**src/rtl/cpu16_alu_pkg.sv**
```systemverilog
// Shared definitions for the bit-serial ALU: op and state encodings plus the
// op-to-slice control decode.
package cpu16_alu_pkg;

    typedef enum logic [1:0] {
        ALU_ADD   = 2'b00,
        ALU_SUB   = 2'b01,
        ALU_PASSB = 2'b10,
        ALU_NEGB  = 2'b11
    } alu_op_e;

    typedef enum logic [1:0] {
        S_IDLE = 2'd0,
        S_RUN  = 2'd1,
        S_DONE = 2'd2
    } alu_state_e;

    typedef struct packed {
        logic aen;
        logic binv;
        logic cin0;
    } slice_ctrl_t;

    // Subtraction and negation are a + ~b + 1, so binv and cin0 travel together.
    function automatic slice_ctrl_t decode_op(input logic [1:0] op);
        slice_ctrl_t ctrl;
        case (op)
            ALU_ADD:   ctrl = '{aen: 1'b1, binv: 1'b0, cin0: 1'b0};
            ALU_SUB:   ctrl = '{aen: 1'b1, binv: 1'b1, cin0: 1'b1};
            ALU_PASSB: ctrl = '{aen: 1'b0, binv: 1'b0, cin0: 1'b0};
            ALU_NEGB:  ctrl = '{aen: 1'b0, binv: 1'b1, cin0: 1'b1};
            default:   ctrl = '{aen: 1'b0, binv: 1'b0, cin0: 1'b0};
        endcase
        return ctrl;
    endfunction

endpackage

```
**src/rtl/alu1bit.sv**
```systemverilog
// One-bit ALU slice: full adder with operand-A enable and operand-B inversion.
module alu1bit (
    input  logic a,
    input  logic b,
    input  logic cin,
    input  logic aen,
    input  logic binv,
    input  logic reset,
    output logic sum,
    output logic cout
);

    logic a_eff_s;
    logic b_eff_s;

    // Full-adder evaluation; reset forces a quiet slice.
    always_comb begin
        a_eff_s = a & aen;
        b_eff_s = b ^ binv;
        if (reset) begin
            sum  = 1'b0;
            cout = 1'b0;
        end else begin
            sum  = a_eff_s ^ b_eff_s ^ cin;
            cout = (a_eff_s & b_eff_s) | (a_eff_s & cin) | (b_eff_s & cin);
        end
    end

endmodule

```
**src/rtl/bit_serial_alu_ctrl.sv**
```systemverilog
// Bit-serial ALU sequencer: runs one alu1bit slice LSB-first over WIDTH clocks
// and returns the result with carry, overflow and zero flags.
module bit_serial_alu_ctrl
    import cpu16_alu_pkg::*;
#(
    parameter int WIDTH = 16,
    parameter int CNT_W = 5
) (
    input  logic             clk,
    input  logic             reset_n,
    input  logic             flush,
    input  logic             req_valid,
    output logic             req_ready,
    input  logic [1:0]       req_op,
    input  logic [WIDTH-1:0] req_a,
    input  logic [WIDTH-1:0] req_b,
    output logic             rsp_valid,
    input  logic             rsp_ready,
    output logic [WIDTH-1:0] rsp_y,
    output logic             rsp_c,
    output logic             rsp_v,
    output logic             rsp_z
);

    localparam logic [CNT_W-1:0] CNT_LAST = CNT_W'(WIDTH - 1);
    localparam logic [CNT_W-1:0] CNT_MAX  = {CNT_W{1'b1}};
    localparam logic [CNT_W-1:0] CNT_ONE  = {{(CNT_W-1){1'b0}}, 1'b1};
    localparam logic [WIDTH-1:0] Y_ZERO   = {WIDTH{1'b0}};

    alu_state_e       state_r;
    alu_state_e       state_s;
    logic [WIDTH-1:0] a_sh_r;
    logic [WIDTH-1:0] b_sh_r;
    logic [WIDTH-1:0] y_sh_r;
    logic [WIDTH-1:0] y_next_s;
    logic [CNT_W-1:0] cnt_r;
    logic             carry_r;
    logic             aen_r;
    logic             binv_r;
    logic             sum_s;
    logic             cout_s;
    logic             accept_s;
    logic             last_s;
    slice_ctrl_t      ctrl_s;

    alu1bit u_slice (
        .a     (a_sh_r[0]),
        .b     (b_sh_r[0]),
        .cin   (carry_r),
        .aen   (aen_r),
        .binv  (binv_r),
        .reset (1'b0),
        .sum   (sum_s),
        .cout  (cout_s)
    );

    assign ctrl_s   = decode_op(req_op);
    assign accept_s = (state_r == S_IDLE) && req_valid && !flush;
    assign last_s   = (state_r == S_RUN) && (cnt_r == CNT_LAST) && !flush;
    assign y_next_s = {sum_s, y_sh_r[WIDTH-1:1]};

    // State register.
    always_ff @(posedge clk or negedge reset_n) begin
        if (!reset_n) begin
            state_r <= S_IDLE;
        end else begin
            state_r <= state_s;
        end
    end

    // Next-state logic; flush overrides every transition.
    always_comb begin
        state_s = state_r;
        if (flush) begin
            state_s = S_IDLE;
        end else begin
            case (state_r)
                S_IDLE:  state_s = req_valid ? S_RUN : S_IDLE;
                S_RUN:   state_s = (cnt_r == CNT_LAST) ? S_DONE : S_RUN;
                S_DONE:  state_s = rsp_ready ? S_IDLE : S_DONE;
                default: state_s = S_IDLE;
            endcase
        end
    end

    // Handshake flags registered from the next state.
    always_ff @(posedge clk or negedge reset_n) begin
        if (!reset_n) begin
            req_ready <= 1'b1;
            rsp_valid <= 1'b0;
        end else begin
            req_ready <= (state_s == S_IDLE);
            rsp_valid <= (state_s == S_DONE);
        end
    end

    // Operand shift registers, carry feedback and bit counter.
    always_ff @(posedge clk or negedge reset_n) begin
        if (!reset_n) begin
            a_sh_r  <= Y_ZERO;
            b_sh_r  <= Y_ZERO;
            y_sh_r  <= Y_ZERO;
            cnt_r   <= {CNT_W{1'b0}};
            carry_r <= 1'b0;
            aen_r   <= 1'b0;
            binv_r  <= 1'b0;
        end else if (accept_s) begin
            a_sh_r  <= req_a;
            b_sh_r  <= req_b;
            cnt_r   <= {CNT_W{1'b0}};
            carry_r <= ctrl_s.cin0;
            aen_r   <= ctrl_s.aen;
            binv_r  <= ctrl_s.binv;
        end else if ((state_r == S_RUN) && !flush) begin
            y_sh_r  <= y_next_s;
            a_sh_r  <= {1'b0, a_sh_r[WIDTH-1:1]};
            b_sh_r  <= {1'b0, b_sh_r[WIDTH-1:1]};
            carry_r <= cout_s;
            if (cnt_r != CNT_MAX) begin
                cnt_r <= cnt_r + CNT_ONE;
            end else begin
                cnt_r <= cnt_r;
            end
        end else begin
            a_sh_r <= a_sh_r;
        end
    end

    // Response registers load on the final RUN edge so DONE sees stable flags;
    // the carry still held in carry_r at that edge is the carry into the MSB.
    always_ff @(posedge clk or negedge reset_n) begin
        if (!reset_n) begin
            rsp_y <= Y_ZERO;
            rsp_c <= 1'b0;
            rsp_v <= 1'b0;
            rsp_z <= 1'b0;
        end else if (last_s) begin
            rsp_y <= y_next_s;
            rsp_c <= cout_s;
            rsp_v <= carry_r ^ cout_s;
            rsp_z <= (y_next_s == Y_ZERO);
        end else begin
            rsp_y <= rsp_y;
        end
    end

endmodule
```
**config.mk**
```make
export PLATFORM = asap7
export DESIGN_NAME = bit_serial_alu_ctrl
export DESIGN_NICKNAME = d
export VERILOG_FILES = /design/src/rtl/cpu16_alu_pkg.sv /design/src/rtl/alu1bit.sv /design/src/rtl/bit_serial_alu_ctrl.sv
export SDC_FILE = /design/constraint.sdc
export NUM_CORES = 1
export LEC_CHECK = 0
export BUFFER_PORTS_ARGS = -buffer_cell BUFx3_ASAP7_75t_R
export CORE_MARGIN = 1.2
export CORE_UTILIZATION = 40
export CORNER = BC
export DETAILED_ROUTE_END_ITERATION = 8
export PLACE_DENSITY = 0.61
export SYNTH_ARGS = -nofsm -noshare
export SYNTH_HDL_FRONTEND = slang
export SYNTH_SLANG_ARGS = --single-unit
```
**constraint.sdc**
```tcl
# times in ps, capacitances in fF
create_clock -name clk -period 190 [get_ports clk]
set_input_delay 38 -clock clk [delete_from_list [all_inputs] [get_ports clk]]
set_output_delay 38 -clock clk [all_outputs]
set_load 10 [all_outputs]
```
**asap7_excerpts/config.mk**
```make
# From asap7/config.mk (excerpt)
# A value set with ?= is a default, which the design's own settings replace.
export DONT_USE_CELLS          = *x1p*_ASAP7* *xp*_ASAP7*
export DONT_USE_CELLS          += SDF* ICG*
export MIN_ROUTING_LAYER       ?= M2
export MIN_CLK_ROUTING_LAYER   ?= M4
export MAX_ROUTING_LAYER       ?= M7
```
**asap7_excerpts/tech.lef**
```lef
# From asap7/lef/asap7_tech_1x_201209.lef (excerpt)
LAYER M2
  TYPE ROUTING ;
  DIRECTION HORIZONTAL ;
  WIDTH 0.018 ;
  PITCH 0.045 0.036 ;
END M2
LAYER M3
  TYPE ROUTING ;
  DIRECTION VERTICAL ;
  PITCH 0.036 ;
  WIDTH 0.018 ;
END M3
LAYER M4
  TYPE ROUTING ;
  DIRECTION HORIZONTAL ;
  PITCH 0.048 ;
  WIDTH 0.024 ;
END M4
LAYER M5
  TYPE ROUTING ;
  DIRECTION VERTICAL ;
  PITCH 0.048 ;
  WIDTH 0.024 ;
END M5
LAYER M6
  TYPE ROUTING ;
  DIRECTION HORIZONTAL ;
  PITCH 0.064 ;
  WIDTH 0.032 ;
END M6
LAYER M7
  TYPE ROUTING ;
  DIRECTION VERTICAL ;
  PITCH 0.064 ;
  WIDTH 0.032 ;
  TYPE ROUTING ;
  DIRECTION VERTICAL ;
END M7
# From asap7/lef/asap7sc7p5t_28_R_1x_220121a.lef (excerpt)
SITE asap7sc7p5t
  CLASS CORE ;
  SIZE 0.054 BY 0.270 ;
END asap7sc7p5t
```
**asap7_excerpts/setRC.tcl**
```tcl
# From asap7/setRC.tcl (excerpt)
# kohm/um and fF/um, for estimates until the routed wires are extracted.
set_layer_rc -layer M2 -resistance 4.62311E-02 -capacitance 1.84542E-01
set_layer_rc -layer M3 -resistance 3.63251E-02 -capacitance 1.53955E-01
set_layer_rc -layer M4 -resistance 2.03083E-02 -capacitance 1.89434E-01
set_layer_rc -layer M5 -resistance 1.93005E-02 -capacitance 1.71593E-01
set_layer_rc -layer M6 -resistance 1.18619E-02 -capacitance 1.76146E-01
set_layer_rc -layer M7 -resistance 1.25311E-02 -capacitance 1.47030E-01
set_wire_rc -signal -resistance 3.23151E-02 -capacitance 1.73323E-01
set_wire_rc -clock -resistance 5.13971E-02 -capacitance 1.44549E-01
```
**asap7_excerpts/cells.lib**
```liberty
/* Excerpt of the cell library that the flow read, with its values unchanged. It holds, for a
   selection of cell families, the type with the most instances after synthesis (run 1). It also
   covers part of the worst setup path after synthesis (run 1). Delay tables are given for some arcs
   of that path, cut to the rows and columns near its slews and loads. Where several tables fit an
   arc's edges, the slowest sets its delay; tables that set no delay on this path are left out. All
   files have the units and conditions of the first. Everything else is left out. */
/* asap7/lib/NLDM/asap7sc7p5t_AO_RVT_FF_nldm_211120.lib.gz */
library (asap7sc7p5t_AO_RVT_FF_nldm_211120) {
  delay_model : table_lookup;
  capacitive_load_unit (1,ff);
  leakage_power_unit : "1pW";
  time_unit : "1ps";
  voltage_unit : "1V";
  input_threshold_pct_fall : 50;
  input_threshold_pct_rise : 50;
  nom_temperature : 0;
  nom_voltage : 0.77;
  output_threshold_pct_fall : 50;
  output_threshold_pct_rise : 50;
  slew_lower_threshold_pct_fall : 10;
  slew_lower_threshold_pct_rise : 10;
  slew_upper_threshold_pct_fall : 90;
  slew_upper_threshold_pct_rise : 90;
  operating_conditions (PVT_0P77V_0C) {
    process : 1;
    temperature : 0;
    voltage : 0.77;
  }
  cell (AOI21x1_ASAP7_75t_R) {
    area : 0.11664;
    leakage_power () {
      value : 80.7926;
    }
    pin (Y) {
      direction : output;
      function : "(!A1 * !B) + (!A2 * !B)";
    }
    pin (A1) {
      direction : input;
      capacitance : 1.23979;
    }
    pin (A2) {
      direction : input;
      capacitance : 1.08977;
    }
    pin (B) {
      direction : input;
      capacitance : 1.24162;
    }
  }
}
/* asap7/lib/NLDM/asap7sc7p5t_INVBUF_RVT_FF_nldm_220122.lib.gz */
library (asap7sc7p5t_INVBUF_RVT_FF_nldm_211120) {
  cell (INVx1_ASAP7_75t_R) {
    area : 0.04374;
    leakage_power () {
      value : 32.6162;
    }
    pin (Y) {
      direction : output;
      function : "!A";
    }
    pin (A) {
      direction : input;
      capacitance : 0.683716;
    }
  }
}
/* asap7/lib/NLDM/asap7sc7p5t_OA_RVT_FF_nldm_211120.lib.gz */
library (asap7sc7p5t_OA_RVT_FF_nldm_211120) {
  lu_table_template (delay_template_7x7_x1) {
    variable_1 : input_net_transition;
    variable_2 : total_output_net_capacitance;
  }
  cell (OA21x2_ASAP7_75t_R) {
    area : 0.10206;
    pin (Y) {
      direction : output;
      function : "(A1 * B) + (A2 * B)";
      timing () {
        related_pin : "B";
        timing_sense : positive_unate;
        timing_type : combinational;
        when : "(A1 * !A2)";
        cell_rise (delay_template_7x7_x1) {
          index_1 ("5, 10");
          index_2 ("1.44, 2.88, 5.76");
          values ( \
            "16.2206, 18.7715, 23.1502", \
            "17.1387, 19.688, 24.067" \
          );
        }
      }
    }
    pin (A1) {
      direction : input;
      capacitance : 0.618357;
    }
    pin (A2) {
      direction : input;
      capacitance : 0.64849;
    }
    pin (B) {
      direction : input;
      capacitance : 0.636321;
    }
  }
}
/* asap7/lib/NLDM/asap7sc7p5t_SIMPLE_RVT_FF_nldm_211120.lib.gz */
library (asap7sc7p5t_SIMPLE_RVT_FF_nldm_250407) {
  lu_table_template (delay_template_7x7) {
    variable_1 : input_net_transition;
    variable_2 : total_output_net_capacitance;
  }
  cell (AND2x2_ASAP7_75t_R) {
    area : 0.08748;
    cell_leakage_power : 91.3895;
    leakage_power () {
      value : 91.3895;
    }
    pin (Y) {
      direction : output;
      function : "(A * B)";
    }
    pin (A) {
      direction : input;
      capacitance : 0.565527;
    }
    pin (B) {
      direction : input;
      capacitance : 0.577011;
    }
  }
  cell (AND4x1_ASAP7_75t_R) {
    area : 0.10206;
    pin (Y) {
      direction : output;
      function : "(A * B * C * D)";
      timing () {
        related_pin : "D";
        timing_sense : positive_unate;
        timing_type : combinational;
        cell_rise (delay_template_7x7) {
          index_1 ("20, 40, 80");
          index_2 ("0.72, 1.44, 2.88");
          values ( \
            "23.1777, 26.0617, 30.894", \
            "24.6138, 27.5692, 32.4811", \
            "26.7493, 29.7651, 34.758" \
          );
        }
      }
    }
    pin (A) {
      direction : input;
      capacitance : 0.65759;
    }
    pin (B) {
      direction : input;
      capacitance : 0.613859;
    }
    pin (C) {
      direction : input;
      capacitance : 0.612111;
    }
    pin (D) {
      direction : input;
      capacitance : 0.630056;
    }
  }
  cell (FAx1_ASAP7_75t_R) {
    area : 0.20412;
    pin (CON) {
      direction : output;
      function : "(!A * !B) + (!A * !CI) + (!B * !CI)";
    }
    pin (SN) {
      direction : output;
      function : "(A * B * !CI) + (A * !B * CI) + (!A * B * CI) + (!A * !B * !CI)";
      timing () {
        related_pin : "CI";
        timing_sense : positive_unate;
        timing_type : combinational;
        when : "(A * !B)";
        cell_rise (delay_template_7x7) {
          index_1 ("5, 10");
          index_2 ("0.72, 1.44, 2.88");
          values ( \
            "25.2989, 34.1257, 51.5621", \
            "26.6817, 35.5693, 53.0608" \
          );
        }
      }
    }
    pin (A) {
      direction : input;
      capacitance : 2.04328;
    }
    pin (B) {
      direction : input;
      capacitance : 2.24198;
    }
    pin (CI) {
      direction : input;
      capacitance : 1.65129;
    }
  }
  cell (OR4x1_ASAP7_75t_R) {
    area : 0.10206;
    cell_leakage_power : 68.2901;
    leakage_power () {
      value : 68.2901;
    }
    pin (Y) {
      direction : output;
      function : "(A) + (B) + (C) + (D)";
    }
    pin (A) {
      direction : input;
      capacitance : 0.65693;
    }
    pin (B) {
      direction : input;
      capacitance : 0.613645;
    }
    pin (C) {
      direction : input;
      capacitance : 0.612334;
    }
    pin (D) {
      direction : input;
      capacitance : 0.630443;
    }
  }
  cell (XOR2x2_ASAP7_75t_R) {
    area : 0.16038;
    pin (Y) {
      direction : output;
      function : "(A * !B) + (!A * B)";
      timing () {
        related_pin : "B";
        timing_sense : non_unate;
        timing_type : combinational;
        cell_rise (delay_template_7x7) {
          index_1 ("20, 40, 80");
          index_2 ("1.44, 2.88, 5.76");
          values ( \
            "28.3523, 30.9757, 35.4471", \
            "32.7811, 35.3928, 39.8584", \
            "39.2371, 41.8523, 46.3264" \
          );
        }
      }
    }
    pin (A) {
      direction : input;
      capacitance : 0.995826;
    }
    pin (B) {
      direction : input;
      capacitance : 1.08174;
    }
  }
}
/* asap7/lib/NLDM/asap7sc7p5t_SEQ_RVT_FF_nldm_220123.lib */
library (asap7sc7p5t_SEQ_RVT_FF_nldm_220123) {
  lu_table_template (delay_template_7x7) {
    variable_1 : input_net_transition;
    variable_2 : total_output_net_capacitance;
  }
  cell (DFFASRHQNx1_ASAP7_75t_R) {
    area : 0.37908;
    leakage_power () {
      value : 190.671;
    }
    pin (QN) {
      direction : output;
      function : "IQN";
      timing () {
        related_pin : "CLK";
        timing_sense : non_unate;
        timing_type : rising_edge;
        cell_fall (delay_template_7x7) {
          index_1 ("5, 10");
          index_2 ("1.44, 2.88");
          values ( \
            "40.4407, 46.7566", \
            "41.9779, 48.2945" \
          );
        }
      }
    }
    pin (CLK) {
      direction : input;
      capacitance : 0.503152;
    }
    pin (D) {
      direction : input;
      capacitance : 0.623429;
    }
    pin (RESETN) {
      direction : input;
      capacitance : 0.802909;
    }
    pin (SETN) {
      direction : input;
      capacitance : 1.16446;
    }
    ff (IQN,IQNN) {
      clear : "!SETN";
      clocked_on : "CLK";
      next_state : "!D";
      preset : "!RESETN";
    }
  }
}
```
Yosys cells after proc, flatten, opt, wreduce, memory -nomap -nowiden
Cells that the tools add are included.
{"block": "totals", "regBits": 79, "out_inout_bits": 21, "wordCells": 63}
{"block": "op_classes", "add_sub_neg": 1, "eq_ne": 8, "muxes": 15, "bitwise_logic": 11, "n_reduce_logical": 14}
{"operator": "16-bit 2-to-1 mux", "n": 4}
{"operator": "16-bit logical NOT", "n": 1}
{"operator": "5-bit 2-to-1 mux", "n": 3}
{"operator": "3-bit one-hot mux with 4 select lines", "n": 1}
{"operator": "2-bit == test (second input constant)", "n": 4}
{"operator": "2-bit logical NOT", "n": 3}
{"operator": "2-bit 2-to-1 mux", "n": 3}
{"operator": "2-bit one-hot mux with 3 select lines", "n": 1}
{"operator": "5-bit by 1-bit adder with 5-bit output (second input constant)", "n": 1}
{"operator": "5-bit by 4-bit == test with 1-bit output (second input constant)", "n": 1}
{"operator": "1-bit logical AND", "n": 5}
{"operator": "5-bit inequality test (second input constant)", "n": 1}
{"operator": "1-bit AND", "n": 4}
{"operator": "2-bit by 1-bit == test with 1-bit output (second input constant)", "n": 2}
{"operator": "2-bit AND reduction", "n": 2}
{"operator": "2-bit nonzero test", "n": 2}
{"operator": "1-bit bitwise XOR", "n": 4}
{"operator": "1-bit 2-to-1 mux", "n": 3}
{"operator": "1-bit OR", "n": 2}
{"operator": "1-bit logical NOT", "n": 1}
{"operator": "1-bit NOT", "n": 1}

Longest topological paths before layout
Gate-level depths: netlist (run 1).
{"block": "depth", "depth_word": 6, "mapped_depth": 6}

Cells and area by module
Synthesis (run 1) repeated with hierarchy kept, for this count alone.
{"block": "unflattened", "cells_unflattened": 372, "hier_area_um2": 55.506}
{"mod": "bit_serial_alu_ctrl", "instances": 1, "cells_each": 364, "area_per_inst_um2": 54.442}
{"mod": "alu1bit", "instances": 1, "cells_each": 8, "area_per_inst_um2": 1.064}

Worst setup path before layout (run 1)
Ideal clock, no wire load.
{"block": "synth_path", "path_kind": "register to register", "from": "register binv_r", "to": "register rsp_z", "arrival_time_ps": 199.4, "setup_slack_ps": -24.2, "path_stages_with_launch": 7, "n_path_buf": 0, "period_less_slack_ps": 214.2, "path_cell_list": "DFFASRHQNx1 > XOR2x2 > FAx1 > AND4x1 > AND5x1 > AO21x1 > OA21x2"}
{"block": "synth_via", "elab_chain_len": 4}
{"element": "from (decl)", "line": "bit_serial_alu_ctrl.sv:39", "source": "logic binv_r;"}
{"element": "from (signal assigned)", "line": "bit_serial_alu_ctrl.sv:113", "source": "binv_r <= ctrl_s.binv;"}
{"element": "1-bit bitwise XOR", "line": "alu1bit.sv:19", "source": "b_eff_s = b ^ binv;"}
{"element": "1-bit bitwise XOR (2 in a row)", "line": "alu1bit.sv:24", "source": "sum = a_eff_s ^ b_eff_s ^ cin;"}
{"element": "16-bit logical NOT", "line": "bit_serial_alu_ctrl.sv:141", "source": "rsp_z <= (y_next_s == Y_ZERO);"}
{"element": "to (signal assigned)", "line": "bit_serial_alu_ctrl.sv:141"}
{"element": "to (decl)", "line": "bit_serial_alu_ctrl.sv:22", "source": "output logic rsp_z"}
Every way passes these cells.
A chain may end at the register's enable or synchronous reset.

Worst setup path in the final report (run 1)
{"block": "layout_path", "from": "register b_sh_r[0]", "to": "register rsp_z"}
{"block": "layout_via", "elab_chain_len": 4}
{"element": "from (decl)", "line": "bit_serial_alu_ctrl.sv:33", "source": "logic [WIDTH-1:0] b_sh_r;"}
{"element": "from (signal assigned)", "line": "bit_serial_alu_ctrl.sv:109", "source": "b_sh_r <= req_b;"}
{"element": "from (signal assigned)", "line": "bit_serial_alu_ctrl.sv:117", "source": "b_sh_r <= {1'b0, b_sh_r[WIDTH-1:1]};"}
{"element": "1-bit bitwise XOR", "line": "alu1bit.sv:19"}
{"element": "1-bit bitwise XOR (2 in a row)", "line": "alu1bit.sv:24"}
{"element": "16-bit logical NOT", "line": "bit_serial_alu_ctrl.sv:141"}
Every way passes these cells.

Use of the excerpt's cells after synthesis (run 1)
{"cell": "DFFASRHQNx1", "n": 77, "total_area_um2": 29.189}
{"cell": "INVx1", "n": 59, "total_area_um2": 2.581}
{"cell": "AND2x2", "n": 38, "total_area_um2": 3.324}
{"cell": "AOI21x1", "n": 35, "total_area_um2": 4.082}
{"cell": "OR4x1", "n": 29, "total_area_um2": 2.960}
{"cell": "OA21x2", "n": 5, "total_area_um2": 0.510}
{"cell": "AND4x1", "n": 4, "total_area_um2": 0.408}
{"cell": "XOR2x2", "n": 2, "total_area_um2": 0.321}
{"cell": "FAx1", "n": 1, "total_area_um2": 0.204}
{"cell": "types not in the excerpt (21)", "n": 116, "total_area_um2": 11.372}
{"cell": "all cells", "n": 366, "total_area_um2": 54.952}

Worst setup path after synthesis (run 1), arc by arc
Ideal clock, no wire load.
{"block": "synth_launch", "path_kind": "register to register", "launch_clock_arrival_ps": 0.0}
{"cell": "DFFASRHQNx1", "pins": "CLK->QN", "edge_in_out": "rise->fall", "in_slew_ps": 0.0, "fanout": 2, "load_cap_fF": 1.76, "cell_delay_ps": 40.3}
{"cell": "XOR2x2", "pins": "B->Y", "edge_in_out": "fall->rise", "in_slew_ps": 20.8, "fanout": 1, "load_cap_fF": 1.65, "cell_delay_ps": 28.9}
{"cell": "FAx1", "pins": "CI->SN", "edge_in_out": "rise->rise", "in_slew_ps": 9.7, "fanout": 3, "load_cap_fF": 2.42, "cell_delay_ps": 47.4}
{"cell": "AND4x1", "pins": "D->Y", "edge_in_out": "rise->rise", "in_slew_ps": 53.7, "fanout": 1, "load_cap_fF": 0.56, "cell_delay_ps": 24.7}
{"cell": "AND5x1", "pins": "E->Y", "edge_in_out": "rise->rise", "in_slew_ps": 10.0, "fanout": 1, "load_cap_fF": 0.62, "cell_delay_ps": 29.7}
{"cell": "AO21x1", "pins": "A1->Y", "edge_in_out": "rise->rise", "in_slew_ps": 12.1, "fanout": 1, "load_cap_fF": 0.64, "cell_delay_ps": 13.2}
{"cell": "OA21x2", "pins": "B->Y", "edge_in_out": "rise->rise", "in_slew_ps": 7.4, "fanout": 1, "load_cap_fF": 0.62, "cell_delay_ps": 15.2}
{"block": "synth_path_end", "arrival_time_ps": 199.4, "required_ps": 175.2, "setup_slack_ps": -24.2}

==> results of run 1 <==
[Yosys cell counts, types with 2 or more instances]
| cell type | n |
|---|---|
| OA21x2 | 5 |
| BUFx2 | 23 |
| OAI21x1 | 3 |
| AND5x1 | 2 |
| AO221x1 | 2 |
| AO22x1 | 4 |
| OA211x2 | 23 |
| AND2x2 | 38 |
| NOR2x1 | 6 |
| OR4x1 | 29 |
| AND4x1 | 4 |
| AND3x1 | 4 |
| AOI21x1 | 35 |
| OR3x1 | 2 |
| DFFASRHQNx1 | 77 |
| AO21x1 | 34 |
| INVx1 | 59 |
| BUFx6f | 3 |
| XOR2x2 | 2 |
[worst max-delay path, stage by stage, from the launching register on]
cell and delay, ps:
DFFASRHQNx1 46, XOR2x2 29, FAx1 41, AND4x1 24, AND5x1 30, AO21x1 14
OA21x2 16
[routing by layer]
| layer | GRT usage | up-vias | part of all wire |
|---|---|---|---|
| M7 | 0 | - | 0 |
| M6 | 0 | 0 | 0 |
| M5 | 0.0265 | 0 | 0.040 |
| M4 | 0.0288 | 33 | 0.087 |
| M3 | 0.129 | 174 | 0.48 |
| M2 | 0.147 | 2165 | 0.39 |
| M1 | - | 1533 | - |
[final cells by class]
type | count | area [µm²] | share of cell area
well taps | 84 | 2.45 | 0.0341
inverters | 59 | 2.60 | 0.0361
multi-input cells | 202 | 21.0 | 0.291
repair buffers | 126 | 11.6 | 0.161
tie cells | 77 | 3.37 | 0.0468
clock buffers | 15 | 1.78 | 0.0247
flip-flops and latches | 77 | 29.2 | 0.406
[state kept, by name, indices dropped and copies added (netlist names)]
| name | cells |
|---|---|
| rsp_valid | 1 |
| a_sh_r | 16 |
| y_sh_r | 15 |
| aen_r | 1 |
| binv_r | 1 |
| state_r | 1 |
| b_sh_r | 16 |
| rsp_y | 16 |
| rsp_v | 1 |
| rsp_z | 1 |
| rsp_c | 1 |
| req_ready | 1 |
| carry_r | 1 |
| cnt_r | 5 |
[final timing paths]
path | startpoint | to | slack, ps | depth (start not counted)
max in group asynchronous | reset_n | b_sh_r[2] | 120 | 3
setup / recovery | b_sh_r[0] | rsp_z | -24 | 6
setup reg to reg | b_sh_r[0] | rsp_z | -24 | 6
hold reg to reg | a_sh_r[1] | a_sh_r[1] | 41 | 1
min in group asynchronous | reset_n | rsp_y[3] | 9 | 2
hold / removal | req_op[1] | aen_r | 6 | 3
[metrics by stage]
step / hold WS [ps] / instances / util / instance area, µm² / setup TNS, ps
floorplan: 12.2 / 442 / - / 58.3 / -24.2
global placement: 40.8 / 589 / 0.506 / 67.0 / -20.5
detailed placement: 40.9 / 589 / 0.506 / 67.0 / -25.3
CTS: 0.00894 / 628 / 0.535 / 70.7 / -23.6
global route: 1.79 / 640 / 0.544 / 71.9 / -30.5
finish: 5.50 / 640 / 0.544 / 71.9 / -23.6
[repair_timing]
item,in CTS,in global routing
cloned,0,1
resized for setup,5,3
endpoints found under the setup margin,2,2
endpoints found under the hold margin,27,8
pin swaps,2,1
setup buffers,4,3
hold buffers,20,8
[logic make-up (layout without fill, tap and decap cells)]
family	after synthesis	count (layout)	share of synthesized area
adders and majority gates	1	1	0.00371
other	1	77	0.000796
AOI/OAI and AO/OA	109	109	0.216
xor gates and xnor gates	2	2	0.00584
buffers and inverters	86	200	0.0870
DFF	77	77	0.531
and+or+nand+nor	90	90	0.156
[power groups by stage]
stage / logic [µW] / clock network, µW / registers [µW]
floorplan: 352 / 0 / 796
global placement: 455 / 0 / 803
detailed placement: 458 / 0 / 805
CTS: 481 / 432 / 790
global route: 516 / 454 / 795
finish: 492 / 427 / 789
==> impl_results.md, run 1 <==
* Via Count at 3905
* Largest net degree at the start of global routing at 34
* Max FO, Critical Path at 3
* Sw power at 511 µW
* DP Worst Slack at -25.3 ps
* Grt ovf at 0
* Post-synth cell types at 30
* Routed Antenna Nets at 0
* H-tree Lvls at 3
* Final hold viol count at 0
* Commonest non-fill, non-tap cell in the layout: BUFx3
* Via/cell ratio at 6.10
* WL final at 1050 µm
* Leading area contributor after synthesis: DFFASRHQNx1
* CTS Buf Count at 9
* Reg power frac at 0.462
* CP Data Required Time at 224 ps
* Slew @ Worst Pin at 83.9 ps
* Area contributors post-synth: DFFASRHQNx1, AOI21x1, AND2x2, AO21x1, OR4x1
* Die Y at 14.1 µm
* Post-DP HPWL at 746 µm
* Port Buffers at 59
* Crit. End Element: flop
* Hold Crit Class: primary input to flop
* Max Slew Vio Count at 0
* Final min period at 214 ps
* Power Density at 23800 mW/mm²
* Clk sink count at 77
* Nets at ~600
* Combinational power share at 0.288
* Setup crit start kind: flop
* Power Total at between 1500 and 2000 µW
* CTS tree: done
* DR WL/cell at between 1.5 and 2 µm
* Leakage Power at 0.0398 µW
* CTS Buffer Depth at 2
* Sw Share at 0.299
* Rel. slew slack at 0.738
* Failing checks: negative setup slack
* Die Area at around 200 µm²
* Setup ws final at -23.6 ps
* Core Area at 132 µm²
* M2 Routed Length at 409 µm
* Peak Freq at ~4700 MHz
* Inserted Diodes at 0
* I/O Pins at 60
* CP Class: flop to flop
* Commonest non-fill, non-tap cells in the layout: BUFx3, DFFASRHQNx1, TIEHIx1, INVx1, AND2x2
* M3 wire len at 502 µm
* Number of cell rows at 42
* Fillers at 732
* Power Internal at 1200 µW
* Wire length on M4 at around 90 µm
* Main flop type after synthesis: DFFASRHQNx1
* Die width at about 14 µm
* DRC at 0
* Clk_skew at about 2.6 ps
* Starting DRT DRC Count at 86
* Share of synthesized registers carrying an async set or reset at 1.00
* Fraction of synthesized cell area taken by the top area cell type at 0.531
* Root Driver: BUFx4
* Setup violations, final at 1
* First-pass GRT wire length at 1690 µm
* Clock group share of total power at 0.250
* Worst-Skew Late Latency at 47 ps
* Worst vdd ir at 6.97 mV
* Layout cell share with drive strength beyond 1 at 0.385
* Drt first pass iters at 4
* Syn Std Cell Area at 55.0 µm²
* Critical path arrival at approximately 250 ps
* Unrepaired setup endpoints after global routing: true
* Total Routing Usage GR at 0.0672
* Initial Util at 0.415
* Area grow syn2layout at 30.8%
* Mapped Cells at 366
* Clock transition at path regs at approximately 17 ps
* Status: complete, but fails checks
* Maxcap violations at 0
* Synth Warn # at 1
* Final Cycle Share at 1.12
* GP Congestion at 0.538
* Avg Cell Area, Syn at 0.150 µm²
* Register area share after synthesis at 0.531
* Yosys reg bits at 77
* Vias in the first global route at 3610
(Power assumes the default switching activity.)
==> run 2: changes to the inputs <==
PLACE_DENSITY = 0.59   (was 0.61)
SLEW_MARGIN = 20   (was default)
clock period = 200 ps   (was 190 ps; I/O delays follow)
==> impl_results.md, run 2 (synthesis results as in run 1) <==
* Core Area at 132 µm²
* Fin area at 69.3 µm²
* Area grow syn2layout at 26.1%
* Clk_skew at 2.66 ps
* Final Cycle Share at 1.07
* Clock transition at path regs at 18 ps
* Post-Layout Cell Count at about 610
* CP peak stage delay at 46 ps
* Final hold viol count at 0
* Power Density at around 23000 mW/mm²
* Inserted Diodes at 0
* Worst reg-to-reg path cell count at 6
* Setup violations, final at 1
* Starting DRT DRC Count at 85
* Crit-path cells: XOR2x2 -> FAx1 -> AND4x1 -> AND5x1 -> AO21x1 -> OA21x2
* Launching point of the worst reg2reg path: b_sh_r[0]
* Slowest cell on crit path: DFFASRHQNx1
* Largest regs: a_sh_r x16, b_sh_r x16, rsp_y x16
* WL final at 1060 µm
* Failing checks: negative setup slack
* CP Data Required Time at 234 ps
* Critical path arrival at 249 ps
* Fin Hold WS at 2.96 ps
* Number of cell rows at 42
* Setup crit start kind: flop
* Placed cell count at between 500 and 600
* Placed Area at 66.4 µm²
* Die Area at 199 µm²
* First-pass GRT wire length at 1770 µm
* Register-to-register setup slack at -15 ps
* WHS Path Cells at 2
* Total Routing Usage GR at 0.0695
* Drt first pass iters at 4
* CTS Buf Count at 9
* Layout cell share with drive strength beyond 1 at 0.344
* Vias in the first global route at 3827
* Worst vdd ir at ~6.4 mV
* Routed Antenna Nets at 0
* Hold Crit Class: primary input to flop
* Port Buffers at 59
* Worst-Skew Late Latency at 47 ps
* H-tree Lvls at 3
* Status: complete, but fails checks
* Via Count at around 3800
* Grt ovf at 0
* I/O Pins at 60
* Initial Util at 0.415
* Max Slew Vio Count at 0
* Clk sink count at 77
* Commonest non-fill, non-tap cell in the layout: BUFx3
* GP Congestion at about 0.53
* Crit. End Element: flop
* Peak Freq at 4650 MHz
* Setup TNS at -14.9 ps
* Via/cell ratio at 6.34
* Fillers at 730
* Final min period at 215 ps
* DRC at 0
* Unrepaired setup endpoints after global routing: true
* CTS tree: done
* Root Driver: BUFx4
* Die Y at 14.1 µm
* Post-DP HPWL at roughly 760 µm
* Max FO, Critical Path at 3
* Leakage Power at 0.0377 µW
* Slew @ Worst Pin at about 80 ps
* Min-delay src: req_a[15]
* CTS Buffer Depth at 2
* Rel. slew slack at 0.749
* Maxcap violations at 0
* Commonest non-fill, non-tap cells in the layout: BUFx3, DFFASRHQNx1, TIEHIx1, INVx1, AND2x2
* Die width at roughly 14 µm
* DR WL/cell at 1.75 µm
* Endpoint, Worst Hold: a_sh_r[15]
* FF-to-FF End: rsp_z
* Setup ws final at -14.9 ps
* Nets at 560
* Largest net degree at the start of global routing at 31
* CP Class: flop to flop
run 2: cell count changes in the layout (fill, tap and decap cells not counted), sizes merged:
| cell | previous run | this run |
|---|---|---|
| BUF | 141 | 108 |
run 2: worst max-delay path by stage:
stage / from / to / slack, ps / cells past startpoint
after floorplan: binv_r / rsp_z / -14 / 6
after global placement: binv_r / rsp_z / -24 / 6
after detailed placement: binv_r / rsp_z / -27 / 6
after CTS: binv_r / rsp_z / -21 / 6
after global routing: b_sh_r[0] / rsp_z / -24 / 6
final: b_sh_r[0] / rsp_z / -15 / 6
run 2: per-layer routing:
layer	track usage	share of wire	routed length [µm]	vias to the layer above
M1	-	-	-	1468
M2	0.147	0.38	405	2162
M3	0.142	0.50	526	180
M4	0.0248	0.086	91	38
M5	0.0280	0.037	39	0
M6	0	0	0	0
M7	0	0	0	-
run 2: repair_timing:
item	in CTS	in global routing
pin swaps	1	2
resized for setup	6	2
endpoints found under the hold margin	3	3
hold buffers	1	3
setup endpoints to repair	2	9
setup buffers	1	4
run 2: per-stage QoR:
| step | util | power, µW | worst slack (ps) |
|---|---|---|---|
| after floorplan | - | 1090 | -14.2 |
| after global placement | 0.502 | 1180 | -24.4 |
| final | 0.524 | 1610 | -14.9 |
| after global routing | 0.524 | 1660 | -23.7 |
| after CTS | 0.518 | 1610 | -20.8 |
| after detailed placement | 0.502 | 1180 | -26.7 |
run 2: final cells by class:
class	instances	area (µm²)	area share
clock buffers	14	1.81	0.0261
repair buffers	94	8.92	0.129
multi-input cells	202	20.9	0.302
inverters	59	2.60	0.0375
well taps	84	2.45	0.0354
tie cells	77	3.37	0.0486
flip-flops and latches	77	29.2	0.421
run 2: power by group:
part / switching [µW] / internal [µW]
clock: 191 / 225
combinational: 203 / 235
sequential: 86.5 / 663
run 2: worst max-delay path, delay by kind of cell, from the launching register on:
family                   cells  cell delay [ps]
AND/OR/NAND/NOR              2               55
flip-flops                   1               46
adder cells (fa/ha/maj)      1               42
XOR/XNOR                     1               29
AO/OA/AOI/OAI                2               29
==> run 3: changes to the inputs <==
ABC_AREA = 1   (was default)
PLACE_DENSITY = default   (was 0.59)
==> impl_results.md, run 3 <==
* Largest net degree at the start of global routing at 32
* Port Buffers at 59
* Setup crit start kind: flop
* Inserted Diodes at 0
* Post-DP HPWL at 747 µm
* # resized after CTS at 0
* Vias in the first global route at 3613
* I/O Pins at 60
* Via/cell ratio at 6.01
* DRC at 0
* CP delay by family, top: adder cells
* Setup TNS at 0 ps
* Fin area at 69.9 µm²
* Synth Warn # at 1
* GP Congestion at 0.533
* Largest regs: a_sh_r x16, b_sh_r x16, rsp_y x16
* Hold Crit Class: primary input to flop
* Final Cycle Share at 0.955
* Worst vdd ir at 8.77 mV
* Die Area at between 200 and 250 µm²
* WL final at 1040 µm
* Via Count at 3743
* Slowest cell on crit path: FAx1
* First-pass GRT wire length at ~1700 µm
* CP dominant cell by count: NAND2x1
* Drt first pass iters at 4
* Final min period at around 190 ps
* Power Density at 38300 mW/mm²
* Max Slew Vio Count at 0
* Avg Cell Area, Syn at 0.147 µm²
* Root Driver: BUFx4
* Grt ovf at 0
* Commonest cells in the netlist: DFFASRHQNx1, INVx1, NAND2x1
* CTS Buf Count at 9
* Status: finished, final reports clean
* Clk_skew at 2.95 ps
* DR WL/cell at roughly 1.7 µm
* CP Class: flop to flop
* Multi-input gate area at 23.6 µm²
* Area contributors post-synth: DFFASRHQNx1, OAI21x1, NAND2x1, NOR2x1, INVx1
* Clock group share of total power at 0.137
* Routed Antenna Nets at 0
* Placed cell count at 607
* Post-Layout Cell Count at 623
* H-tree Lvls at 3
* Power Internal at between 1500 and 2000 µW
* Final Util at 0.505
* Main flop type after synthesis: DFFASRHQNx1
* Register area at 29.2 µm²
* Crit-path cells: XOR2x2 -> FAx1 -> NAND2x1 -> NOR2x1 -> AND2x2 -> NAND2x1 -> AOI21x1
* Post-synth cell types at 25
* Initial Util at 0.415
* Core Area at 139 µm²
* Peak Freq at 5230 MHz
* Nets at between 500 and 600
* Die width at 14.4 µm
* Register area share after synthesis at 0.508
* Unrepaired setup endpoints after global routing: false
* Worst reg-to-reg path cell count at 7
* Max FO, Critical Path at 3
* WHS Path Cells at 3
* Leading area contributor after synthesis: DFFASRHQNx1
* Cell with the most instances after synthesis: DFFASRHQNx1
* Placed Area at about 68 µm²
* Syn Std Cell Area at 57.5 µm²
* Sw Share at 0.427
* Levels on crit path at 7
* Share of synthesized registers carrying an async set or reset at 1.00
* Worst-Skew Late Latency at ~47 ps
* Layout cell share with drive strength beyond 1 at 0.196
* Mapped Cells at 392
* Setup violations, final at 0
* Combinational power share at 0.460
* Number of cell rows at 43
* Fillers at 752
* Clock transition at path regs at 17 ps
* Reg power frac at 0.402
* WP buf/inv at 0
* CP peak stage delay at approximately 49 ps
* Leakage Power at 0.0323 µW
* Yosys reg bits at 77
* Rel. slew slack at 0.803
* Die Y at about 14 µm
* Maxcap violations at 0
* Fraction of synthesized cell area taken by the top area cell type at 0.508
* Sw power at 1140 µW
* Area grow syn2layout at 21.7%
* Commonest non-fill, non-tap cells in the layout: DFFASRHQNx1, TIEHIx1, BUFx3, INVx1, NAND2x1
* Critical path arrival at 224 ps
* Final hold viol count at 0
* Crit. End Element: flop
* CTS Buffer Depth at 2
* CTS tree: done
* Total Routing Usage GR at 0.0635
* CP Data Required Time at between 200 and 250 ps
* Clk sink count at 77
* Starting DRT DRC Count at 87
* Slew @ Worst Pin at 63.1 ps
==> run 3: changes by cell type after synthesis, moves of 4 or more <==
| cell | change |
|---|---|
| AND2x2 | -34 |
| BUFx2 | -9 |
| OA211x2 | -23 |
| AND3x1 | +12 |
| AND4x1 | -4 |
| OA21x2 | -4 |
| INVx1 | +6 |
| NAND2x1 | +42 |
| OR4x1 | -29 |
| OAI21x1 | +37 |
| NOR2x1 | +36 |
| AOI21x1 | -16 |
| AOI22x1 | +15 |
==> run 3: routing by layer <==
layer,vias up,global-route usage,routed length (µm)
M7,-,0,0
M6,0,0,0
M5,0,0.0289,47
M4,45,0.0206,75
M3,158,0.123,496
M2,2097,0.140,417
M1,1443,-,-
==> run 3: final timing paths <==
path	from	to	slack (ps)
max	b_sh_r[0]	rsp_z	9
min in group asynchronous	reset_n	rsp_y[10]	7
min reg2reg	rsp_y[3]	rsp_y[3]	38
max reg2reg	b_sh_r[0]	rsp_z	9
min	req_a[12]	a_sh_r[12]	3
max in group asynchronous	reset_n	b_sh_r[12]	135
==> run 3: area by class of cell <==
cell class	instances	share of cell area
tap	86	0.0359
clock inverter	1	0.00104
tie	77	0.0482
clock buffer	13	0.0211
inverter	68	0.0440
timing repair buffer	73	0.0951
sequential	77	0.417
multi-input combinational	228	0.338
==> run 3: repair_timing <==
action / in CTS / in global routing
setup buffers: 0 / 0
hold endpoints to repair: 22 / 0
hold buffers: 2 / 0
==> run 3: logic make-up (layout without fill, tap and decap cells) <==
family,count (synthesis),in the layout,synth area share
fa+ha+maj,1,1,0.00355
simple gates,111,111,0.174
other cells,1,77,0.000761
buf+inv,86,155,0.0804
xor+xnor,4,4,0.0112
compound gates,112,112,0.222
flops,77,77,0.508
==> run 3: power by group through the flow <==
stage,Clock [µW],Combinational [µW],Sequential (µW)
after floorplan,0,1010,1070
after global placement,0,1230,1090
after detailed placement,0,1240,1090
after CTS,374,1240,1080
after global routing,391,1290,1090
final,368,1230,1080
==> run 3: metrics by stage <==
step | power (µW) | hold slack [ps] | worst slack [ps]
2_1_floorplan | 2080 | 14.2 | 2.35
3_3_place_gp | 2320 | 37.8 | 15.2
3_5_place_dp | 2330 | 38.1 | 12.2
4_1_cts | 2700 | 1.36 | 9.18
5_1_grt | 2770 | 0.511 | 2.80
6_report | 2680 | 3.09 | 8.92
==> run 3: worst register-to-register path, stage by stage (launching register included) <==
cell and delay, ps:
DFFASRHQNx1 49, XOR2x2 29, FAx1 49, NAND2x1 11
NOR2x1 8, AND2x2 15, NAND2x1 7, AOI21x1 9
